==> config.mk <==
export PLATFORM = asap7
export DESIGN_NAME = axis_rr_arbiter
export DESIGN_NICKNAME = d
export VERILOG_FILES = /design/src/rtl/axis_rr_arbiter.sv
export SDC_FILE = /design/constraint.sdc
export NUM_CORES = 1
export LEC_CHECK = 0
export ABC_AREA = 1
export BUFFER_PORTS_ARGS = -buffer_cell BUFx2_ASAP7_75t_R
export CAP_MARGIN = 20
export CORE_ASPECT_RATIO = 0.7
export CORE_MARGIN = 1
export CORE_UTILIZATION = 47
export CORNER = TC
export CTS_CLUSTER_DIAMETER = 8
export DETAILED_ROUTE_END_ITERATION = 6
export HOLD_SLACK_MARGIN = 10.0
export PLACE_DENSITY = 0.82
export SLEW_MARGIN = 15
export SYNTH_ARGS = -nofsm -noshare
export SYNTH_HDL_FRONTEND = slang
export SYNTH_SLANG_ARGS = --single-unit
export TNS_END_PERCENT = 5
==> constraint.sdc <==
# times in ps, capacitances in fF
create_clock -name clk -period 312 [get_ports clk]
set_input_delay 31.2 -clock clk [delete_from_list [all_inputs] [get_ports clk]]
set_output_delay 31.2 -clock clk [all_outputs]
set_load 0.5 [all_outputs]
==> src/rtl/axis_rr_arbiter.sv <==
// -----------------------------------------------------------------------------
// axis_rr_arbiter
//
// Packet-level round-robin arbiter. It shares one AXI4-Stream slave between
// N_SRC stream masters. One source is granted at a time, and the grant is held
// until that source's tlast beat is accepted downstream, so packets never
// interleave.
//
// Timing:
//   - Arbitration takes one cycle in IDLE.
//   - Beats pass through LOCK combinationally, with zero added latency.
//   - After every packet the arbiter spends one IDLE cycle before the next
//     grant.
//
// Optional feature (macro ARB_PKT_CNT_EN):
//   - defined   : adds pkt_cnt (completed-packet count, 16-bit wrapping) and
//                 src_pkt_cnt (per-source 8-bit wrapping counts, source i at
//                 [i*8 +: 8]).
//   - undefined : no counters and no extra ports.
//
// Ports:
//   clk          clock, all state on rising edge
//   rst          asynchronous active-low reset
//   s_valid      per-source tvalid               [N_SRC]
//   s_data       per-source tdata, i at [i*DW +: DW]
//   s_last       per-source tlast                [N_SRC]
//   s_ready      per-source tready               [N_SRC]
//   m_valid      tvalid to shared slave
//   m_data       tdata to shared slave           [DW]
//   m_last       tlast to shared slave
//   m_ready      tready from shared slave
//   grant_idx    currently (or last) granted source
//   busy         high while a packet is locked
//   pkt_cnt      (ARB_PKT_CNT_EN) completed packets
//   src_pkt_cnt  (ARB_PKT_CNT_EN) per-source completed packets
// -----------------------------------------------------------------------------
module axis_rr_arbiter #(
    parameter int N_SRC = 4,
    parameter int DW    = 8,
    parameter int IW    = 2
) (
    input  logic                clk,
    input  logic                rst,
    input  logic [N_SRC-1:0]    s_valid,
    input  logic [N_SRC*DW-1:0] s_data,
    input  logic [N_SRC-1:0]    s_last,
    output logic [N_SRC-1:0]    s_ready,
    output logic                m_valid,
    output logic [DW-1:0]       m_data,
    output logic                m_last,
    input  logic                m_ready,
    output logic [IW-1:0]       grant_idx,
    output logic                busy
`ifdef ARB_PKT_CNT_EN
    ,
    output logic [15:0]         pkt_cnt,
    output logic [N_SRC*8-1:0]  src_pkt_cnt
`endif
);

    typedef enum logic [0:0] {
        ST_IDLE = 1'b0,
        ST_LOCK = 1'b1
    } state_t;

    state_t          state_r;
    logic [IW-1:0]   rr_ptr_r;
    logic [IW-1:0]   grant_r;
    logic            busy_r;

    logic            handshake_s;
    logic            pkt_done_s;
    logic            any_req_s;
    logic [IW-1:0]   pick_s;

    // Successor index modulo N_SRC (N_SRC need not be a power of two).
    function automatic logic [IW-1:0] next_idx(input logic [IW-1:0] idx);
        logic [IW-1:0] nxt;
        if (idx == IW'(N_SRC - 1)) begin
            nxt = {IW{1'b0}};
        end else begin
            nxt = idx + IW'(1);
        end
        return nxt;
    endfunction

    // First requester found when scanning ptr, ptr+1, ... (mod N_SRC).
    function automatic logic [IW-1:0] rr_pick(input logic [N_SRC-1:0] req,
                                              input logic [IW-1:0]    ptr);
        logic [IW-1:0] cand;
        logic [IW-1:0] sel;
        logic          found;
        cand  = ptr;
        sel   = ptr;
        found = 1'b0;
        for (int k = 0; k < N_SRC; k++) begin
            if (!found && req[cand]) begin
                sel   = cand;
                found = 1'b1;
            end else begin
                sel   = sel;
            end
            cand = next_idx(cand);
        end
        return sel;
    endfunction

    // Request summary and round-robin candidate for the arbitration cycle.
    always_comb begin
        any_req_s = |s_valid;
        pick_s    = rr_pick(s_valid, rr_ptr_r);
    end

    // Stream mux: only the locked source is connected to the slave; all else idle.
    always_comb begin
        m_valid = 1'b0;
        m_data  = {DW{1'b0}};
        m_last  = 1'b0;
        s_ready = {N_SRC{1'b0}};
        for (int i = 0; i < N_SRC; i++) begin
            if (busy_r && (grant_r == IW'(i))) begin
                m_valid    = s_valid[i];
                m_data     = s_data[i*DW +: DW];
                m_last     = s_last[i];
                s_ready[i] = m_ready;
            end else begin
                s_ready[i] = 1'b0;
            end
        end
    end

    // Beat and end-of-packet detection on the shared slave side.
    always_comb begin
        handshake_s = m_valid & m_ready;
        pkt_done_s  = handshake_s & m_last;
    end

    // Arbitration FSM: grant in IDLE, hold until the tlast handshake, then advance pointer.
    always_ff @(posedge clk or negedge rst) begin
        if (!rst) begin
            state_r  <= ST_IDLE;
            rr_ptr_r <= {IW{1'b0}};
            grant_r  <= {IW{1'b0}};
            busy_r   <= 1'b0;
        end else begin
            case (state_r)
                ST_IDLE: begin
                    if (any_req_s) begin
                        grant_r <= pick_s;
                        busy_r  <= 1'b1;
                        state_r <= ST_LOCK;
                    end else begin
                        busy_r  <= 1'b0;
                        state_r <= ST_IDLE;
                    end
                end
                ST_LOCK: begin
                    if (pkt_done_s) begin
                        // Pointer moves past the winner even if it is the only requester.
                        rr_ptr_r <= next_idx(grant_r);
                        busy_r   <= 1'b0;
                        state_r  <= ST_IDLE;
                    end else begin
                        busy_r   <= 1'b1;
                        state_r  <= ST_LOCK;
                    end
                end
                default: begin
                    busy_r  <= 1'b0;
                    state_r <= ST_IDLE;
                end
            endcase
        end
    end

    assign grant_idx = grant_r;
    assign busy      = busy_r;

`ifdef ARB_PKT_CNT_EN
    logic [15:0]        pkt_cnt_r;
    logic [N_SRC*8-1:0] src_pkt_cnt_r;

    // Completed-packet counters; all wrap naturally at their width.
    always_ff @(posedge clk or negedge rst) begin
        if (!rst) begin
            pkt_cnt_r     <= 16'd0;
            src_pkt_cnt_r <= {(N_SRC*8){1'b0}};
        end else begin
            if (pkt_done_s) begin
                pkt_cnt_r <= pkt_cnt_r + 16'd1;
            end else begin
                pkt_cnt_r <= pkt_cnt_r;
            end
            for (int i = 0; i < N_SRC; i++) begin
                if (pkt_done_s && (grant_r == IW'(i))) begin
                    src_pkt_cnt_r[i*8 +: 8] <= src_pkt_cnt_r[i*8 +: 8] + 8'd1;
                end else begin
                    src_pkt_cnt_r[i*8 +: 8] <= src_pkt_cnt_r[i*8 +: 8];
                end
            end
        end
    end

    assign pkt_cnt     = pkt_cnt_r;
    assign src_pkt_cnt = src_pkt_cnt_r;
`endif

endmodule

==> asap7_excerpts/config.mk <==
# From asap7/config.mk (excerpt)
# A value set with ?= is a default, which the design's own settings replace.
export DONT_USE_CELLS          = *x1p*_ASAP7* *xp*_ASAP7*
export DONT_USE_CELLS          += SDF* ICG*
export IO_PLACER_H             ?= M4
export IO_PLACER_V             ?= M5
export PLACE_DENSITY ?= 0.60
export MIN_ROUTING_LAYER       ?= M2
export MIN_CLK_ROUTING_LAYER   ?= M4
export MAX_ROUTING_LAYER       ?= M7
==> asap7_excerpts/tech.lef <==
# From asap7/lef/asap7_tech_1x_201209.lef (excerpt)
LAYER M2
  TYPE ROUTING ;
  DIRECTION HORIZONTAL ;
  WIDTH 0.018 ;
  PITCH 0.045 0.036 ;
END M2
LAYER M3
  TYPE ROUTING ;
  DIRECTION VERTICAL ;
  PITCH 0.036 ;
  WIDTH 0.018 ;
END M3
LAYER M4
  TYPE ROUTING ;
  DIRECTION HORIZONTAL ;
  PITCH 0.048 ;
  WIDTH 0.024 ;
END M4
LAYER M5
  TYPE ROUTING ;
  DIRECTION VERTICAL ;
  PITCH 0.048 ;
  WIDTH 0.024 ;
END M5
LAYER M6
  TYPE ROUTING ;
  DIRECTION HORIZONTAL ;
  PITCH 0.064 ;
  WIDTH 0.032 ;
END M6
LAYER M7
  TYPE ROUTING ;
  DIRECTION VERTICAL ;
  PITCH 0.064 ;
  WIDTH 0.032 ;
  TYPE ROUTING ;
  DIRECTION VERTICAL ;
END M7
# From asap7/lef/asap7sc7p5t_28_R_1x_220121a.lef (excerpt)
SITE asap7sc7p5t
  CLASS CORE ;
  SIZE 0.054 BY 0.270 ;
END asap7sc7p5t
==> asap7_excerpts/setRC.tcl <==
# From asap7/setRC.tcl (excerpt)
# Resistance in kohm and capacitance in fF, per um of wire. Final timing uses extracted values instead.
set_layer_rc -layer M2 -resistance 4.62311E-02 -capacitance 1.84542E-01
set_layer_rc -layer M3 -resistance 3.63251E-02 -capacitance 1.53955E-01
set_layer_rc -layer M4 -resistance 2.03083E-02 -capacitance 1.89434E-01
set_layer_rc -layer M5 -resistance 1.93005E-02 -capacitance 1.71593E-01
set_layer_rc -layer M6 -resistance 1.18619E-02 -capacitance 1.76146E-01
set_layer_rc -layer M7 -resistance 1.25311E-02 -capacitance 1.47030E-01
set_wire_rc -signal -resistance 3.23151E-02 -capacitance 1.73323E-01
set_wire_rc -clock -resistance 5.13971E-02 -capacitance 1.44549E-01
==> asap7_excerpts/cells.lib <==
/* Excerpt of the cell library that the flow read, with its values unchanged. It holds, for a
   selection of cell families, the type with the most total area after synthesis of run 1. Some
   cells of the worst setup path after synthesis of run 1 are included. Some of that path's arcs
   have their delay table, with only the index points near the path's slews and loads. Where several
   tables fit an arc's edges, the slowest sets its delay; tables that set no delay on this path are
   left out. Units and nominal conditions, the same in each file, are given once. Everything else is
   left out. */
/* asap7/lib/NLDM/asap7sc7p5t_AO_RVT_TT_nldm_211120.lib.gz */
library (asap7sc7p5t_AO_RVT_TT_nldm_211120) {
  delay_model : table_lookup;
  capacitive_load_unit (1,ff);
  leakage_power_unit : "1pW";
  time_unit : "1ps";
  voltage_unit : "1V";
  nom_temperature : 25;
  nom_voltage : 0.7;
  operating_conditions (PVT_0P7V_25C) {
    process : 1;
    temperature : 25;
    voltage : 0.7;
  }
  cell (AO22x1_ASAP7_75t_R) {
    area : 0.13122;
    leakage_power () {
      value : 109.675;
    }
    pin (Y) {
      direction : output;
      function : "(A1 * A2) + (B1 * B2)";
    }
    pin (A1) {
      direction : input;
      capacitance : 0.373286;
      rise_capacitance : 0.373286;
      fall_capacitance : 0.372736;
    }
    pin (A2) {
      direction : input;
      capacitance : 0.408576;
      rise_capacitance : 0.404259;
      fall_capacitance : 0.408576;
    }
    pin (B1) {
      direction : input;
      capacitance : 0.396932;
      rise_capacitance : 0.396932;
      fall_capacitance : 0.391589;
    }
    pin (B2) {
      direction : input;
      capacitance : 0.423442;
      rise_capacitance : 0.423442;
      fall_capacitance : 0.423239;
    }
  }
}
/* asap7/lib/NLDM/asap7sc7p5t_INVBUF_RVT_TT_nldm_220122.lib.gz */
library (asap7sc7p5t_INVBUF_RVT_TT_nldm_211120) {
  lu_table_template (delay_template_7x7_x1) {
    variable_1 : input_net_transition;
    variable_2 : total_output_net_capacitance;
  }
  cell (BUFx12f_ASAP7_75t_R) {
    area : 0.26244;
    pin (Y) {
      direction : output;
      function : "A";
      timing () {
        related_pin : "A";
        timing_sense : positive_unate;
        timing_type : combinational;
        cell_fall (delay_template_7x7_x1) {
          index_1 ("20, 40");
          index_2 ("11.52, 23.04");
          values ( \
            "23.9807, 27.9103", \
            "30.0249, 34.0631" \
          );
        }
      }
    }
    pin (A) {
      direction : input;
      capacitance : 2.34288;
      rise_capacitance : 2.34288;
      fall_capacitance : 2.34141;
    }
  }
  cell (INVx11_ASAP7_75t_R) {
    area : 0.18954;
    pin (Y) {
      direction : output;
      function : "!A";
      timing () {
        related_pin : "A";
        timing_sense : negative_unate;
        timing_type : combinational;
        cell_rise (delay_template_7x7_x1) {
          index_1 ("5, 10, 20");
          index_2 ("5.76, 11.52");
          values ( \
            "6.40326, 8.65455", \
            "8.10634, 10.4475", \
            "10.5356, 13.6835" \
          );
        }
      }
    }
    pin (A) {
      direction : input;
      capacitance : 6.33283;
      rise_capacitance : 6.33283;
      fall_capacitance : 6.32565;
    }
  }
}
/* asap7/lib/NLDM/asap7sc7p5t_OA_RVT_TT_nldm_211120.lib.gz */
library (asap7sc7p5t_OA_RVT_TT_nldm_211120) {
  lu_table_template (delay_template_7x7_x1) {
    variable_1 : input_net_transition;
    variable_2 : total_output_net_capacitance;
  }
  cell (OAI21x1_ASAP7_75t_R) {
    area : 0.11664;
    leakage_power () {
      value : 140.085;
    }
    pin (Y) {
      direction : output;
      function : "(!A1 * !A2) + (!B)";
      timing () {
        related_pin : "B";
        timing_sense : negative_unate;
        timing_type : combinational;
        when : "(!A1 * A2)";
        cell_fall (delay_template_7x7_x1) {
          index_1 ("5, 10, 20");
          index_2 ("0.72, 1.44");
          values ( \
            "8.22744, 10.3949", \
            "9.81541, 11.8825", \
            "12.418, 15.0063" \
          );
        }
      }
    }
    pin (A1) {
      direction : input;
      capacitance : 1.1124;
      rise_capacitance : 1.1124;
      fall_capacitance : 1.09705;
    }
    pin (A2) {
      direction : input;
      capacitance : 0.952497;
      rise_capacitance : 0.952497;
      fall_capacitance : 0.952422;
    }
    pin (B) {
      direction : input;
      capacitance : 1.25069;
      rise_capacitance : 1.24855;
      fall_capacitance : 1.25069;
    }
  }
}
/* asap7/lib/NLDM/asap7sc7p5t_SEQ_RVT_TT_nldm_220123.lib */
library (asap7sc7p5t_SEQ_RVT_TT_nldm_220123) {
  cell (DFFASRHQNx1_ASAP7_75t_R) {
    area : 0.37908;
    leakage_power () {
      value : 288.555;
    }
    pin (QN) {
      direction : output;
      function : "IQN";
    }
    pin (CLK) {
      direction : input;
      capacitance : 0.462899;
      rise_capacitance : 0.462899;
      fall_capacitance : 0.461096;
    }
    pin (D) {
      direction : input;
      capacitance : 0.561679;
      rise_capacitance : 0.561679;
      fall_capacitance : 0.558755;
    }
    pin (RESETN) {
      direction : input;
      capacitance : 0.73979;
      rise_capacitance : 0.73979;
      fall_capacitance : 0.737324;
    }
    pin (SETN) {
      direction : input;
      capacitance : 1.07945;
      rise_capacitance : 1.07724;
      fall_capacitance : 1.07945;
    }
    ff (IQN,IQNN) {
      clear : "!SETN";
      clocked_on : "CLK";
      next_state : "!D";
      preset : "!RESETN";
    }
  }
}
/* asap7/lib/NLDM/asap7sc7p5t_SIMPLE_RVT_TT_nldm_211120.lib.gz */
library (asap7sc7p5t_SIMPLE_RVT_TT_nldm_211120) {
  lu_table_template (delay_template_7x7_x1) {
    variable_1 : input_net_transition;
    variable_2 : total_output_net_capacitance;
  }
  cell (NAND2x1_ASAP7_75t_R) {
    area : 0.08748;
    pin (Y) {
      direction : output;
      function : "(!A) + (!B)";
      timing () {
        related_pin : "B";
        timing_sense : negative_unate;
        timing_type : combinational;
        cell_fall (delay_template_7x7_x1) {
          index_1 ("20, 40");
          index_2 ("1.44, 2.88");
          values ( \
            "13.1088, 17.7457", \
            "16.8992, 23.1671" \
          );
        }
      }
    }
    pin (A) {
      direction : input;
      capacitance : 0.990183;
      rise_capacitance : 0.990183;
      fall_capacitance : 0.953971;
    }
    pin (B) {
      direction : input;
      capacitance : 0.990331;
      rise_capacitance : 0.988843;
      fall_capacitance : 0.990331;
    }
  }
  cell (NAND2x2_ASAP7_75t_R) {
    area : 0.1458;
    leakage_power () {
      value : 182.471;
    }
    pin (Y) {
      direction : output;
      function : "(!A) + (!B)";
    }
    pin (A) {
      direction : input;
      capacitance : 1.92205;
      rise_capacitance : 1.92205;
      fall_capacitance : 1.84754;
    }
    pin (B) {
      direction : input;
      capacitance : 2.03952;
      rise_capacitance : 2.03814;
      fall_capacitance : 2.03952;
    }
  }
  cell (NOR2x1_ASAP7_75t_R) {
    area : 0.08748;
    leakage_power () {
      value : 82.0628;
    }
    pin (Y) {
      direction : output;
      function : "(!A * !B)";
    }
    pin (A) {
      direction : input;
      capacitance : 1.00136;
      rise_capacitance : 0.963743;
      fall_capacitance : 1.00136;
    }
    pin (B) {
      direction : input;
      capacitance : 1.01718;
      rise_capacitance : 1.01718;
      fall_capacitance : 1.01471;
    }
  }
  cell (NOR2x2_ASAP7_75t_R) {
    area : 0.1458;
    pin (Y) {
      direction : output;
      function : "(!A * !B)";
      timing () {
        related_pin : "B";
        timing_sense : negative_unate;
        timing_type : combinational;
        cell_fall (delay_template_7x7_x1) {
          index_1 ("10, 20, 40");
          index_2 ("1.44, 2.88");
          values ( \
            "9.17407, 11.6296", \
            "11.8038, 14.945", \
            "15.4181, 19.7415" \
          );
        }
      }
    }
    pin (A) {
      direction : input;
      capacitance : 1.93079;
      rise_capacitance : 1.86264;
      fall_capacitance : 1.93079;
    }
    pin (B) {
      direction : input;
      capacitance : 2.05083;
      rise_capacitance : 2.05083;
      fall_capacitance : 2.04352;
    }
  }
}
# After elaboration in Yosys (flattened, before gate mapping)
# Index checks and enable logic that the tools add are counted.
[word_totals]
register_bits = 5
input_bits = 43
wordCells = 71
[classes]
n_addsub = 4
magnitude_cmp = 4
eq_ne = 6
muxes = 37
bitwise_logic = 3
reduce_logical = 14
[op_table]
columns = ["operator", "n"]
rows = [
  ["8-bit 2-to-1 mux", 4],
  ["1-bit 2-to-1 mux", 21],
  ["2-bit 2-to-1 mux", 7],
  ["2-bit by 3-bit < comparator with 1-bit output, second input constant", 4],
  ["2-bit equality test, second input constant", 5],
  ["2-bit by 1-bit adder with 2-bit output, second input constant", 4],
  ["1-bit binary-select mux with 2-bit select", 4],
  ["1-bit logical AND", 7],
  ["2-bit AND reduction", 2],
  ["4-bit OR reduction", 1],
  ["1-bit logical NOT", 3],
  ["1-bit AND", 2],
  ["2-bit by 1-bit equality test with 1-bit output, second input constant", 1],
  ["2-bit logical NOT", 1],
  ["1-bit case mux with 2 select lines", 1],
  ["1-bit NOT", 1],
]

# Longest topological paths before layout
# Gate-level depths: netlist of run 1.
[depth]
depth_word = 12
ltp_mapped = 12
depth_no_buf = 11

# Least setup slack after synthesis of run 1
# OpenSTA, ideal clock, no wires.
[synth_path]
path_type = "register to register"
start = "register rr_ptr_r[0]"
end = "register grant_r[1], in the netlist grant_idx[1]"
t_arrival_ps = 234.1
required_time_ps = 289.1
setup_slack_ps = 55.0
stages_incl_launch_ff = 13
path_buffers = 1
synth_period_minus_slack_ps = 257.0
path_cell_list = "DFFASRHQNx1 > BUFx12f > INVx11 > NOR2x2 > NOR2x1 > NAND2x1 > NAND2x2 > NOR2x2 > INVx2 > NOR2x2 > INVx2 > OAI21x1 > AOI21x1"
[synth_between]
elab_chain_len = 12
[synth_rtl]
columns = ["item", "line_no", "source"]
rows = [
  ["from (decl)", "67", "logic [IW-1:0] rr_ptr_r;"],
  ["from (signal assigned)", "142", "rr_ptr_r <= {IW{1'b0}};"],
  ["from (signal assigned)", "160", "rr_ptr_r <= next_idx(grant_r);"],
  ["branches (longest 11 deep; another with 2-bit by 1-bit adder with 2-bit output)", "n/a", ""],
  ["2-bit 2-to-1 mux (*)", "97", "if (!found && req[cand]) begin"],
  ["to (signal assigned)", "143", "grant_r <= {IW{1'b0}};"],
  ["to (signal assigned)", "149", "grant_r <= pick_s;"],
  ["to (decl)", "68", "logic [IW-1:0] grant_r;"],
]
# Every way passes the cells marked *. The select of a mux whose other input is x is not followed.
# A chain may end at the register's enable or synchronous reset.

# Worst setup path after layout of run 1
[layout_path]
start = "register grant_r[1], in the netlist grant_idx[1]"
end = "output port m_last"
[layout_between]
elab_chain_len = 6
[layout_rtl]
columns = ["item", "line_no", "source"]
rows = [
  ["2-bit logical NOT", "121", "if (busy_r && (grant_r == IW'(i))) begin"],
  ["1-bit logical AND", "121", ""],
  ["1-bit 2-to-1 mux (3 in a row)", "121", ""],
  ["1-bit 2-to-1 mux (*)", "121", ""],
  ["to (decl)", "50", "output logic m_last,"],
]
# Mark *: on every way between the ends. The rest lies on a longest branch, timed or not.

# Cells and area after synthesis of run 1, for the excerpt's cell types
[synth_cell_usage]
columns = ["cell_type", "n", "total_area_um2"]
rows = [
  ["DFFASRHQNx1", 5, 1.895],
  ["AO22x1", 9, 1.181],
  ["NAND2x2", 8, 1.166],
  ["NAND2x1", 11, 0.962],
  ["OAI21x1", 7, 0.816],
  ["NOR2x1", 9, 0.787],
  ["NOR2x2", 4, 0.583],
  ["BUFx12f", 1, 0.262],
  ["INVx11", 1, 0.190],
  ["types not in the excerpt (27)", 61, 6.809],
  ["total", 116, 14.653],
]

# Slew, load and delay along the worst setup path after synthesis of run 1
# OpenSTA, ideal clock, no wires.
[synth_path_start]
path_type = "register to register"
launch_clk_at_ps = 0.0
[synth_arcs]
columns = ["cell_type", "arc", "edge_in_out", "input_transition_ps", "load_cap_fF", "arc_delay_ps"]
rows = [
  ["DFFASRHQNx1", "CLK->QN", "rise->fall", 0.0, 2.34, 62.1],
  ["BUFx12f", "A->Y", "fall->fall", 34.3, 16.51, 30.0],
  ["INVx11", "A->Y", "fall->rise", 16.1, 10.59, 11.9],
  ["NOR2x2", "B->Y", "rise->fall", 13.7, 1.97, 11.1],
  ["NOR2x1", "B->Y", "fall->rise", 11.3, 1.98, 15.3],
  ["NAND2x1", "B->Y", "rise->fall", 22.7, 1.85, 15.0],
  ["NAND2x2", "A->Y", "fall->rise", 18.3, 3.37, 19.0],
  ["NOR2x2", "B->Y", "rise->fall", 23.0, 2.18, 14.1],
  ["INVx2", "A->Y", "fall->rise", 18.9, 1.86, 11.8],
  ["NOR2x2", "A->Y", "rise->fall", 13.2, 2.15, 12.7],
  ["INVx2", "A->Y", "fall->rise", 13.7, 1.25, 8.9],
  ["OAI21x1", "B->Y", "rise->fall", 9.4, 0.96, 10.3],
  ["AOI21x1", "A2->Y", "fall->rise", 13.2, 0.56, 11.8],
]
[synth_capture]
t_arrival_ps = 234.1
required_time_ps = 289.1
setup_slack_ps = 55.0

==> results of run 1 <==
==> through the flow <==
stage               hold slack, ps  cell area [um^2]
global route                 18.15             20.03
detailed placement           27.57             19.42
floorplan                    10.04             14.83
CTS                          18.24             19.86
global placement             27.20             19.42
finish                       19.20             20.03
==> critical path, delay by kind of cell (launching register included) <==
kind | cells | cell delay, ps
simple gates | 3 | 107
buf+inv | 2 | 46
flops | 1 | 79
==> power by group through the flow <==
stage          logic, mW  clock network, mW  registers [mW]
6_report           0.380             0.0206          0.0443
5_1_grt            0.397             0.0218          0.0449
4_1_cts            0.371             0.0208          0.0492
3_5_place_dp       0.369                  0          0.0497
3_3_place_gp       0.364                  0          0.0492
2_1_floorplan      0.323                  0          0.0450
==> logic make-up after synthesis <==
family	after synthesis	share of synthesized area
XOR/XNOR	3	0.03483
buffers and inverters	20	0.1393
AND/OR/NAND/NOR	52	0.3900
other	1	0.002985
flip-flops	5	0.1294
AO/OA/AOI/OAI	35	0.3035
==> sequential cells by signal (all words and copies together), names as in the netlist <==
name,flops
grant_idx,2
rr_ptr_r,2
busy,1
==> layout make-up <==
type	instances	area (um^2)	area share
tie	5	0.2187	0.01092
timing repair buffer	67	5.030	0.2511
clock buffer	4	0.2916	0.01456
sequential	5	1.895	0.09461
multi-input combinational	90	10.67	0.5328
tap	34	0.9914	0.04949
inverter	13	0.9331	0.04658
==> path summary, 6_finish.rpt <==
path                                       endpoint  slack [ps]  depth (start not counted)
max                                          m_last          11                          5
min reg2reg                grant_idx[0]$_DFFE_PN0P_          89                          2
max reg2reg                grant_idx[1]$_DFFE_PN0P_          37                          7
min in group clk           grant_idx[0]$_DFFE_PN0P_          53                          4
min                        grant_idx[1]$_DFFE_PN0P_          19                          3
max in group asynchronous   rr_ptr_r[0]$_DFFE_PN0P_         277                          3
==> repair_timing <==
| action | 4_1_cts | 5_1_grt |
|---|---|---|
| setup buffers | 0 | 2 |
| endpoints found under the hold margin | 5 | 0 |
| hold buffers | 2 | 0 |
| setup endpoints to repair | 0 | 1 |
==> metal layers <==
layer	part of all wire	wire length, um
M3	0.44	161
M7	0	0
M5	0.12	43
M6	0	0
M4	0.10	38
M2	0.33	122
==> placed cells by master, fill, tap and decap left out, types with 2 or more instances in the layout <==
cell / n
BUFx2: 65
NAND2x1: 11
AO22x1: 9
NOR2x1: 9
AO221x1: 8
NAND2x2: 8
AND2x2: 8
OAI21x1: 7
AOI21x1: 6
INVx1: 5
DFFASRHQNx1: 5
TIEHIx1: 5
BUFx3: 5
NOR2x2: 4
INVx2: 3
NOR3x1: 3
INVx4: 2
AND3x1: 2
AND3x2: 2
AOI22x1: 2
NAND3x1: 2
==> key figures, run 1 <==
Status
  • Status: finished clean

Cells and area
  • Fillers: 169
  • Fin cells: 218
  • Layout cell share with drive strength beyond 1: 0.5707
  • Synthesis-to-layout area growth: 36.72%
  • Final nets: 228
  • Final core occ: 0.6571
  • Ant diodes: 0

Clock network
  • H-tree Lvls: 1
  • CTS tree: done
  • Clk Tree Root Cell: BUFx2
  • CTS buffer count: 3
  • Worst-Skew Late Latency: 36 ps
  • Number of clock sinks: 5
  • CTS resizes: 0
  • Max Root-Sink Buffers: 2
  • Worst-path clk slew: between 10 and 15 ps

Power and ir drop
  • Switching power: about 230 uW
  • Clk network pwr share: 0.046
  • Combinational power share: 0.854
  • Sequential Power Share: 0.099
  • Int Pwr: between 200 and 250 uW
  • Switching Share: 0.5116
  • VDD IR-drop max: between 0.004 and 0.005 V
  • Power density cells: between 20000 and 25000 mW/mm^2
  • Lkg Pwr: between 15 and 20 nW
  • Total power: around 450 uW

Global routing
  • Global-route M2 utilization: 0.1602
  • Pin count of the biggest net entering global routing: 12
  • M3 Track Usage GR: 0.1546
  • Total global routing overflow: 0
  • First-pass GRT wire length: just under 600 um
  • M4 GRT Util: 0.03641
  • Grt peak-use layer: M2
  • Vias in the first global route: between 1000 and 1500
  • Total GRT Usage: 0.07876

Synth
  • Mapped cell area: 14.65 um^2
  • #FFs+latches synth: 5
  • Area leader, netlist: DFFASRHQNx1
  • Post-synth top cells: 11 x NAND2x1, 9 x AO22x1, 9 x NOR2x1
  • Yosys cell types: 36
  • Area contributors post-synth: DFFASRHQNx1 13%, AO22x1 8.1%, AO221x1 8.0%
  • Share of Yosys cell area claimed by the top area cell type: 0.1294
  • Synth async-reset ratio: 1.000
  • Top-count cell post-synth: NAND2x1
  • Primary FF master, synth: DFFASRHQNx1
  • Avg Cell Area, Syn: between 0.1 and 0.15 um^2
  • Synth Warn #: 1
  • Seq/Total Area, Yosys: 0.1294
  • Cells after synthesis: between 100 and 150

Detailed routing
  • Pre-antenna DRT Iters: 2
  • Initial drt markers: 25
  • DRC violations left: 0
  • Drt wl/cell: between 1.5 and 2 um
  • DRT antenna net count: 0
  • Via density: around 6.3
  • Routed wire length: roughly 370 um
  • Vias: about 1400

STA
  • Fmax: 3326 MHz
  • Worst slew pin tran: about 80 ps
  • RSZ-0062 raised after global routing: false
  • Period utilisation layout: 0.9636
  • Endpoints failing setup: 0
  • Final WS setup: approximately 11 ps
  • Number of max-slew violations in the final report: 0
  • Total Neg Setup Slack: 0 ps
  • Final hold viol count: 0
  • Tmin final: around 300 ps
  • Headroom to the max-slew limit: 0.7511
  • Clock Skew: 1.428 ps

Setup path
  • Crit-path slowest cell: DFFASRHQNx1
  • Critical-path cell list: INVx4 -> AND3x2 -> AND2x2 -> OR3x1 -> BUFx2
  • Worst Setup Start Kind: flop
  • Critical Path End Type: output pin
  • Critical Path RT: approximately 280 ps
  • Crit path largest cell delay: a little under 80 ps
  • Crit path max fanout: 11
  • R2R Path Start: rr_ptr_r[1]$_DFFE_PN0P_
  • Critical path type: reg -> out
  • Critical Path AT: ~270 ps
  • Worst Setup SP: grant_idx[1]$_DFFE_PN0P_

Placed design
  • Final GP Congestion: about 0.56
  • Estimated wirelength of the detail-placed design: 318.2 um
  • Port Buffer Count: 59
  • Dpl cells: between 200 and 250
  • Pre-CTS setup slack: 27.96 ps

Min path
  • Hold Crit Class: in -> async

Floorplan
  • Total Die Area: roughly 58 um^2
  • Die H: 6.671 um
  • Core area: between 30 and 40 um^2
  • Initial Utilization: 0.4806
  • # rows: 17
  • IO Count: 60
  • Chip Width: between 8 and 9 um

Job
  • Max-Cap Viols: 0
Power figures use the tool's default switching activity.
==> inputs of run 2 (changes only) <==
--- a/config.mk
+++ b/config.mk
@@ -10,12 +10,13 @@
 export CAP_MARGIN = 20
 export CORE_ASPECT_RATIO = 0.7
 export CORE_MARGIN = 1
-export CORE_UTILIZATION = 47
+export CORE_UTILIZATION = 51
 export CORNER = TC
 export CTS_CLUSTER_DIAMETER = 8
 export DETAILED_ROUTE_END_ITERATION = 6
 export HOLD_SLACK_MARGIN = 10.0
-export PLACE_DENSITY = 0.82
+export PLACE_DENSITY = 0.88
+export REMOVE_ABC_BUFFERS = 1
 export SLEW_MARGIN = 15
 export SYNTH_ARGS = -nofsm -noshare
 export SYNTH_HDL_FRONTEND = slang
==> constraint.sdc (replaced) <==
# times in ps, capacitances in fF
create_clock -name clk -period 346 [get_ports clk]
set_input_delay 34.6 -clock clk [delete_from_list [all_inputs] [get_ports clk]]
set_output_delay 34.6 -clock clk [all_outputs]
set_load 0.5 [all_outputs]
==> key figures, run 2 (same netlist as run 1, synthesis figures left out) <==
Setup path
  • Crit path largest cell delay: 89 ps (was 79 ps)
  • Critical Path AT: 288 ps (was 269 ps)
  • Critical Path End Type: output pin (unchanged)
  • Critical Path RT: 311 ps (was 281 ps)
  • Worst Setup Start Kind: flop (unchanged)
  • Worst R2R Path Depth: 6 (was 7)
  • Crit-path slowest cell: DFFASRHQNx1 (unchanged)
  • Critical path type: reg -> out (unchanged)
  • Critical-path cell list: AND3x1 -> AND2x2 -> OR3x1 -> BUFx2 (was INVx4 -> AND3x2 -> AND2x2 -> OR3x1 -> BUFx2)
  • Crit path max fanout: 11 (unchanged)

Power and ir drop
  • VDD IR-drop max: 0.004202 V (was 0.004375 V)
  • Power density cells: 19810 mW/mm^2 (was 22230 mW/mm^2)
  • Lkg Pwr: 14.39 nW (was 15.08 nW)

Clock network
  • CTS Hold Bufs: 2 (unchanged)
  • Worst-Skew Late Latency: 36 ps (about the same)
  • CTS tree: done (unchanged)
  • H-tree Lvls: 1 (unchanged)
  • Number of clock sinks: 5 (unchanged)
  • CTS resizes: 0 (unchanged)
  • Postcts setup bufs: 0 (unchanged)
  • Worst-path clk slew: 12 ps (about the same)
  • Clk Tree Root Cell: BUFx2 (unchanged)
  • Max Root-Sink Buffers: 2 (unchanged)
  • CTS buffer count: 3 (unchanged)

Placed design
  • Final GP Congestion: 0.5741 (was 0.5595)
  • Estimated wirelength of the detail-placed design: 314.8 um (was 318.2 um)
  • Port Buffer Count: 59 (unchanged)

Floorplan
  • Core area: 27.53 um^2 (was 30.49 um^2)
  • Die H: 6.484 um (was 6.671 um)
  • Initial Utilization: 0.5323 (was 0.4806)
  • Total Die Area: 54.50 um^2 (was 57.86 um^2)
  • # rows: 16 (was 17)
  • IO Count: 60 (unchanged)
  • Chip Width: 8.406 um (was 8.673 um)

Global routing
  • Total global routing overflow: 0 (unchanged)
  • Total GRT Usage: 0.08216 (was 0.07876)
  • Pin count of the biggest net entering global routing: 12 (unchanged)
  • Vias in the first global route: 1318 (was 1459)
  • First-pass GRT wire length: 570 um (was 585 um)

Detailed routing
  • DRC violations left: 0 (unchanged)
  • Vias: 1322 (was 1380)
  • Initial drt markers: 27 (was 25)
  • M2 WL: 115 um (was 122 um)
  • Pre-antenna DRT Iters: 4 (was 2)
  • Routed wire length: 362 um (was 367 um)
  • DRT antenna net count: 0 (unchanged)
  • M3 WL: 168 um (was 161 um)
  • Via density: 6.265 (was 6.330)
  • Drt wl/cell: 1.716 um (was 1.683 um)
  • M4 wire length: 38 um (unchanged)

Cells and area
  • Most frequent cells in the layout: 65 x BUFx2, 11 x NAND2x1, 9 x AO22x1, 9 x NOR2x1 (unchanged)
  • Final core occ: 0.7076 (was 0.6571)
  • Synthesis-to-layout area growth: 32.93% (was 36.72%)
  • Fillers: 144 (was 169)
  • Layout cell share with drive strength beyond 1: 0.5587 (was 0.5707)
  • Ant diodes: 0 (unchanged)
  • Most common cell after layout, fill and taps aside: BUFx2 (unchanged)
  • Final nets: 223 (was 228)

STA
  • Tmin final: ~320 ps
  • RSZ-0062 raised after global routing: false (unchanged)
  • Total Neg Setup Slack: 0 ps (unchanged)
  • Number of max-slew violations in the final report: 0 (unchanged)
  • Headroom to the max-slew limit: 0.7103 (was 0.7511)
  • Worst slew pin tran: 92.70 ps (was 79.63 ps)
  • Period utilisation layout: 0.9323
  • Fmax: roughly 3100 MHz
  • Clock Skew: 1.548 ps (was 1.428 ps)
  • Final hold viol count: 0 (unchanged)
  • Endpoints failing setup: 0 (unchanged)

Status
  • Status: finished clean (unchanged)

Job
  • Max-Cap Viols: 0 (unchanged)

Min path
  • Hold Crit Class: in -> async (unchanged)
[run 2: changes by cell type in the layout (fill, tap and decap cells not counted)]
cell	change
BUFx6f	-1
BUFx3	-4
[run 2: area by class of cell]
type / instances / area (um^2) / area share
Timing Repair Buffer: 62 / 4.534 / 0.2328
Multi-Input combinational cell: 90 / 10.67 / 0.5479
Sequential cell: 5 / 1.895 / 0.09731
Tie cell: 5 / 0.2187 / 0.01123
Inverter: 13 / 0.9331 / 0.04790
Tap cell: 32 / 0.9331 / 0.04790
Clock buffer: 4 / 0.2916 / 0.01497
[run 2: through the flow]
step	worst slack [ps]	area, um^2	hold slack [ps]	instances	power [mW]
finish	23.41	19.48	22.55	211	0.3858
global route	14.71	19.48	22.88	211	0.4018
CTS	21.68	19.48	22.37	211	0.3869
detailed placement	48.27	19.04	31.38	205	0.3667
global placement	57.31	19.04	30.71	205	0.3616
floorplan	28.00	13.72	13.44	113	0.2931
[run 2: report_power, final]
group          internal [mW]  switching, mW  total (mW)
clock network         0.0116        0.00720      0.0188
logic                  0.143          0.178       0.322
registers             0.0289         0.0163      0.0452
total                  0.184          0.202       0.386
[run 2: worst paths after layout]
path	from	to	slack, ps
max	grant_idx[0]$_DFFE_PN0P_	m_last	23
min	rst	grant_idx[1]$_DFFE_PN0P_	23
max reg2reg	grant_idx[0]$_DFFE_PN0P_	rr_ptr_r[0]$_DFFE_PN0P_	51
min reg2reg	busy$_DFF_PN0_	grant_idx[0]$_DFFE_PN0P_	90
max in group asynchronous	rst	grant_idx[0]$_DFFE_PN0P_	309
min in group clk	m_ready	rr_ptr_r[1]$_DFFE_PN0P_	56
[run 2: critical path: cells and delay by family (launching register included)]
kind	cells	cell delay, ps
flip-flops	1	89
AND/OR/NAND/NOR	3	132
buffers and inverters	1	30
[run 2: layer usage]
| metal | global-route usage | vias up | share of wire |
|---|---|---|---|
| M6 | 0 | 0 | 0 |
| M5 | 0.03257 | 0 | 0.11 |
| M3 | 0.1601 | 108 | 0.46 |
| M4 | 0.03655 | 51 | 0.10 |
| M7 | 0 | - | 0 |
| M1 | - | 519 | - |
| M2 | 0.1738 | 644 | 0.32 |
==> inputs of run 3 (changes only) <==
--- a/config.mk
+++ b/config.mk
@@ -15,7 +15,7 @@
 export CTS_CLUSTER_DIAMETER = 8
 export DETAILED_ROUTE_END_ITERATION = 6
 export HOLD_SLACK_MARGIN = 10.0
-export PLACE_DENSITY = 0.88
+export PLACE_DENSITY = 0.84
 export REMOVE_ABC_BUFFERS = 1
 export SLEW_MARGIN = 15
 export SYNTH_ARGS = -nofsm -noshare
==> key figures, run 3 (same netlist as run 1, synthesis figures left out) <==
Detailed routing
  • DRT antenna net count: 0 (unchanged)
  • DRC violations left: 0 (unchanged)
  • Pre-antenna DRT Iters: 3 (was 4)
  • Routed wire length: 360 um (was 362 um)
  • Drt wl/cell: 1.698 um (was 1.716 um)
  • Via density: 6.434 (was 6.265)
  • Initial drt markers: 21 (was 27)
  • Vias: 1364 (was 1322)

Placed design
  • Port Buffer Count: 59 (unchanged)
  • Estimated wirelength of the detail-placed design: 316.7 um (was 314.8 um)
  • Final GP Congestion: 0.5827 (was 0.5741)

STA
  • Endpoints failing setup: 0 (unchanged)
  • Worst slew pin tran: 93.73 ps (was 92.70 ps)
  • RSZ-0062 raised after global routing: false (unchanged)
  • Total Neg Setup Slack: 0 ps (unchanged)
  • Hold Worst Slack: 22.20 ps (was 22.55 ps)
  • Fmax: 3109 MHz (was 3100 MHz)
  • Number of max-slew violations in the final report: 0 (unchanged)
  • Clock Skew: 1.557 ps (was 1.548 ps)
  • Headroom to the max-slew limit: 0.7071 (was 0.7103)
  • Final hold viol count: 0 (unchanged)
  • Tmin final: 321.7 ps (was 322.6 ps)
  • Period utilisation layout: 0.9296 (was 0.9323)

Power and ir drop
  • Switching Share: 0.5204 (was 0.5235)
  • Power density cells: 19880 mW/mm^2 (was 19810 mW/mm^2)
  • Sequential Power Share: 0.116 (was 0.117)
  • Combinational power share: 0.837 (was 0.834)
  • Int Pwr: 186.6 uW (was 183.8 uW)
  • Switching power: 202.5 uW (was 202.0 uW)
  • VDD IR-drop max: 0.004077 V (was 0.004202 V)
  • Clk network pwr share: 0.047 (was 0.049)
  • Lkg Pwr: 14.50 nW (was 14.39 nW)

Cells and area
  • Synthesis-to-layout area growth: 33.53% (was 32.93%)
  • Fillers: 148 (was 144)
  • Ant diodes: 0 (unchanged)
  • Most frequent cells in the layout: 65 x BUFx2, 11 x NAND2x1, 9 x AO22x1, 9 x NOR2x1 (unchanged)
  • Layout cell share with drive strength beyond 1: 0.5611 (was 0.5587)
  • Final nets: 224 (was 223)
  • Most common cell after layout, fill and taps aside: BUFx2 (unchanged)

Clock network
  • Number of clock sinks: 5 (unchanged)
  • CTS tree: done (unchanged)
  • Worst-path clk slew: 12 ps (about the same)
  • H-tree Lvls: 1 (unchanged)
  • Clk Tree Root Cell: BUFx2 (unchanged)
  • CTS buffer count: 3 (unchanged)
  • Max Root-Sink Buffers: 2 (unchanged)
  • Worst-Skew Late Latency: 36 ps (about the same)
  • CTS resizes: 0 (unchanged)

Global routing
  • Pin count of the biggest net entering global routing: 12 (unchanged)
  • Total global routing overflow: 0 (unchanged)
  • Vias in the first global route: 1367 (was 1318)
  • Total GRT Usage: 0.08298 (was 0.08216)
  • First-pass GRT wire length: 573 um (was 570 um)

Setup path
  • Critical-path cell list: AND3x1 -> AO22x1 -> OR3x1 -> BUFx2 (was AND3x1 -> AND2x2 -> OR3x1 -> BUFx2)
  • Critical Path End Type: output pin (unchanged)
  • Crit path max fanout: 11 (unchanged)
  • Crit path largest cell delay: 89 ps (about the same)
  • Worst Setup Start Kind: flop (unchanged)
  • Critical path type: reg -> out (unchanged)
  • Critical Path AT: 287 ps (was 288 ps)
  • Critical Path RT: 311 ps (about the same)
  • Crit-path slowest cell: DFFASRHQNx1 (unchanged)

Floorplan
  • # rows: 16 (unchanged)
  • Die H: 6.484 um (unchanged)
  • Core area: 27.53 um^2 (unchanged)
  • Initial Utilization: 0.5323 (unchanged)
  • Chip Width: 8.406 um (unchanged)
  • IO Count: 60 (unchanged)
  • Total Die Area: 54.50 um^2 (unchanged)

Min path
  • Hold Crit Class: in -> async (unchanged)

Status
  • Status: finished clean (unchanged)

Job
  • Max-Cap Viols: 0 (unchanged)
[run 3: cell count changes in the layout (fill, tap and decap cells not counted)]
cell / delta
BUFx3: +1
[run 3: path summary, 6_finish.rpt]
check | startpoint | endpoint | slack, ps | depth (start not counted)
worst max-delay path | grant_idx[0]$_DFFE_PN0P_ | m_last | 24 | 4
worst min-delay path | rst | busy$_DFF_PN0_ | 22 | 3
worst max register to register | grant_idx[0]$_DFFE_PN0P_ | busy$_DFF_PN0_ | 51 | 5
worst min register to register | busy$_DFF_PN0_ | grant_idx[0]$_DFFE_PN0P_ | 89 | 2
max in group asynchronous | rst | grant_idx[1]$_DFFE_PN0P_ | 309 | 3
min in group clk | m_ready | rr_ptr_r[1]$_DFFE_PN0P_ | 57 | 4
[run 3: worst max-delay path, delay by kind of cell, from the launching register on]
kind                   cells  cell delay (ps)
AND/OR/NAND/NOR            2               96
flip-flops                 1               89
AO/OA/AOI/OAI              1               36
buffers and inverters      1               30
[run 3: metrics by stage]
step | cell area, um^2 | setup WS [ps] | power (mW) | utilization | cells
6_report | 19.57 | 24.35 | 0.3890 | 0.7108 | 212
5_1_grt | 19.57 | 17.83 | 0.4054 | 0.7108 | 212
4_1_cts | 19.57 | 25.13 | 0.3903 | 0.7108 | 212
3_5_place_dp | 19.13 | 51.50 | 0.3697 | 0.6949 | 206
3_3_place_gp | 19.13 | 59.51 | 0.3651 | 0.6949 | 206
2_1_floorplan | 13.72 | 28.00 | 0.2931 | - | 113
[run 3: area by class of cell]
type / instances / area, um^2 / area share
clock buffer: 4 / 0.2916 / 0.01490
inverter: 13 / 0.9331 / 0.04769
timing repair buffer: 63 / 4.622 / 0.2362
sequential: 5 / 1.895 / 0.09687
multi-input combinational: 90 / 10.67 / 0.5455
tap: 32 / 0.9331 / 0.04769
tie: 5 / 0.2187 / 0.01118
[run 3: power groups by stage]
stage	registers (mW)	logic (mW)	clock network (mW)
2_1_floorplan	0.0540	0.239	0
3_3_place_gp	0.0449	0.320	0
3_5_place_dp	0.0453	0.324	0
4_1_cts	0.0450	0.327	0.0187
5_1_grt	0.0462	0.340	0.0195
6_report	0.0451	0.325	0.0185
[run 3: repair_timing]
item	4_1_cts	5_1_grt
hold buffers	2	0
setup buffers	0	0
endpoints found under the hold margin	5	0
[run 3: metal layers]
layer  vias to the layer above  wire [um]  GRT usage
M4                          58         39    0.03966
M1                         520          -          -
M6                           0          0          0
M5                           0         45    0.04235
M7                           -          0          0
M3                         106        162     0.1595
M2                         680        113     0.1675
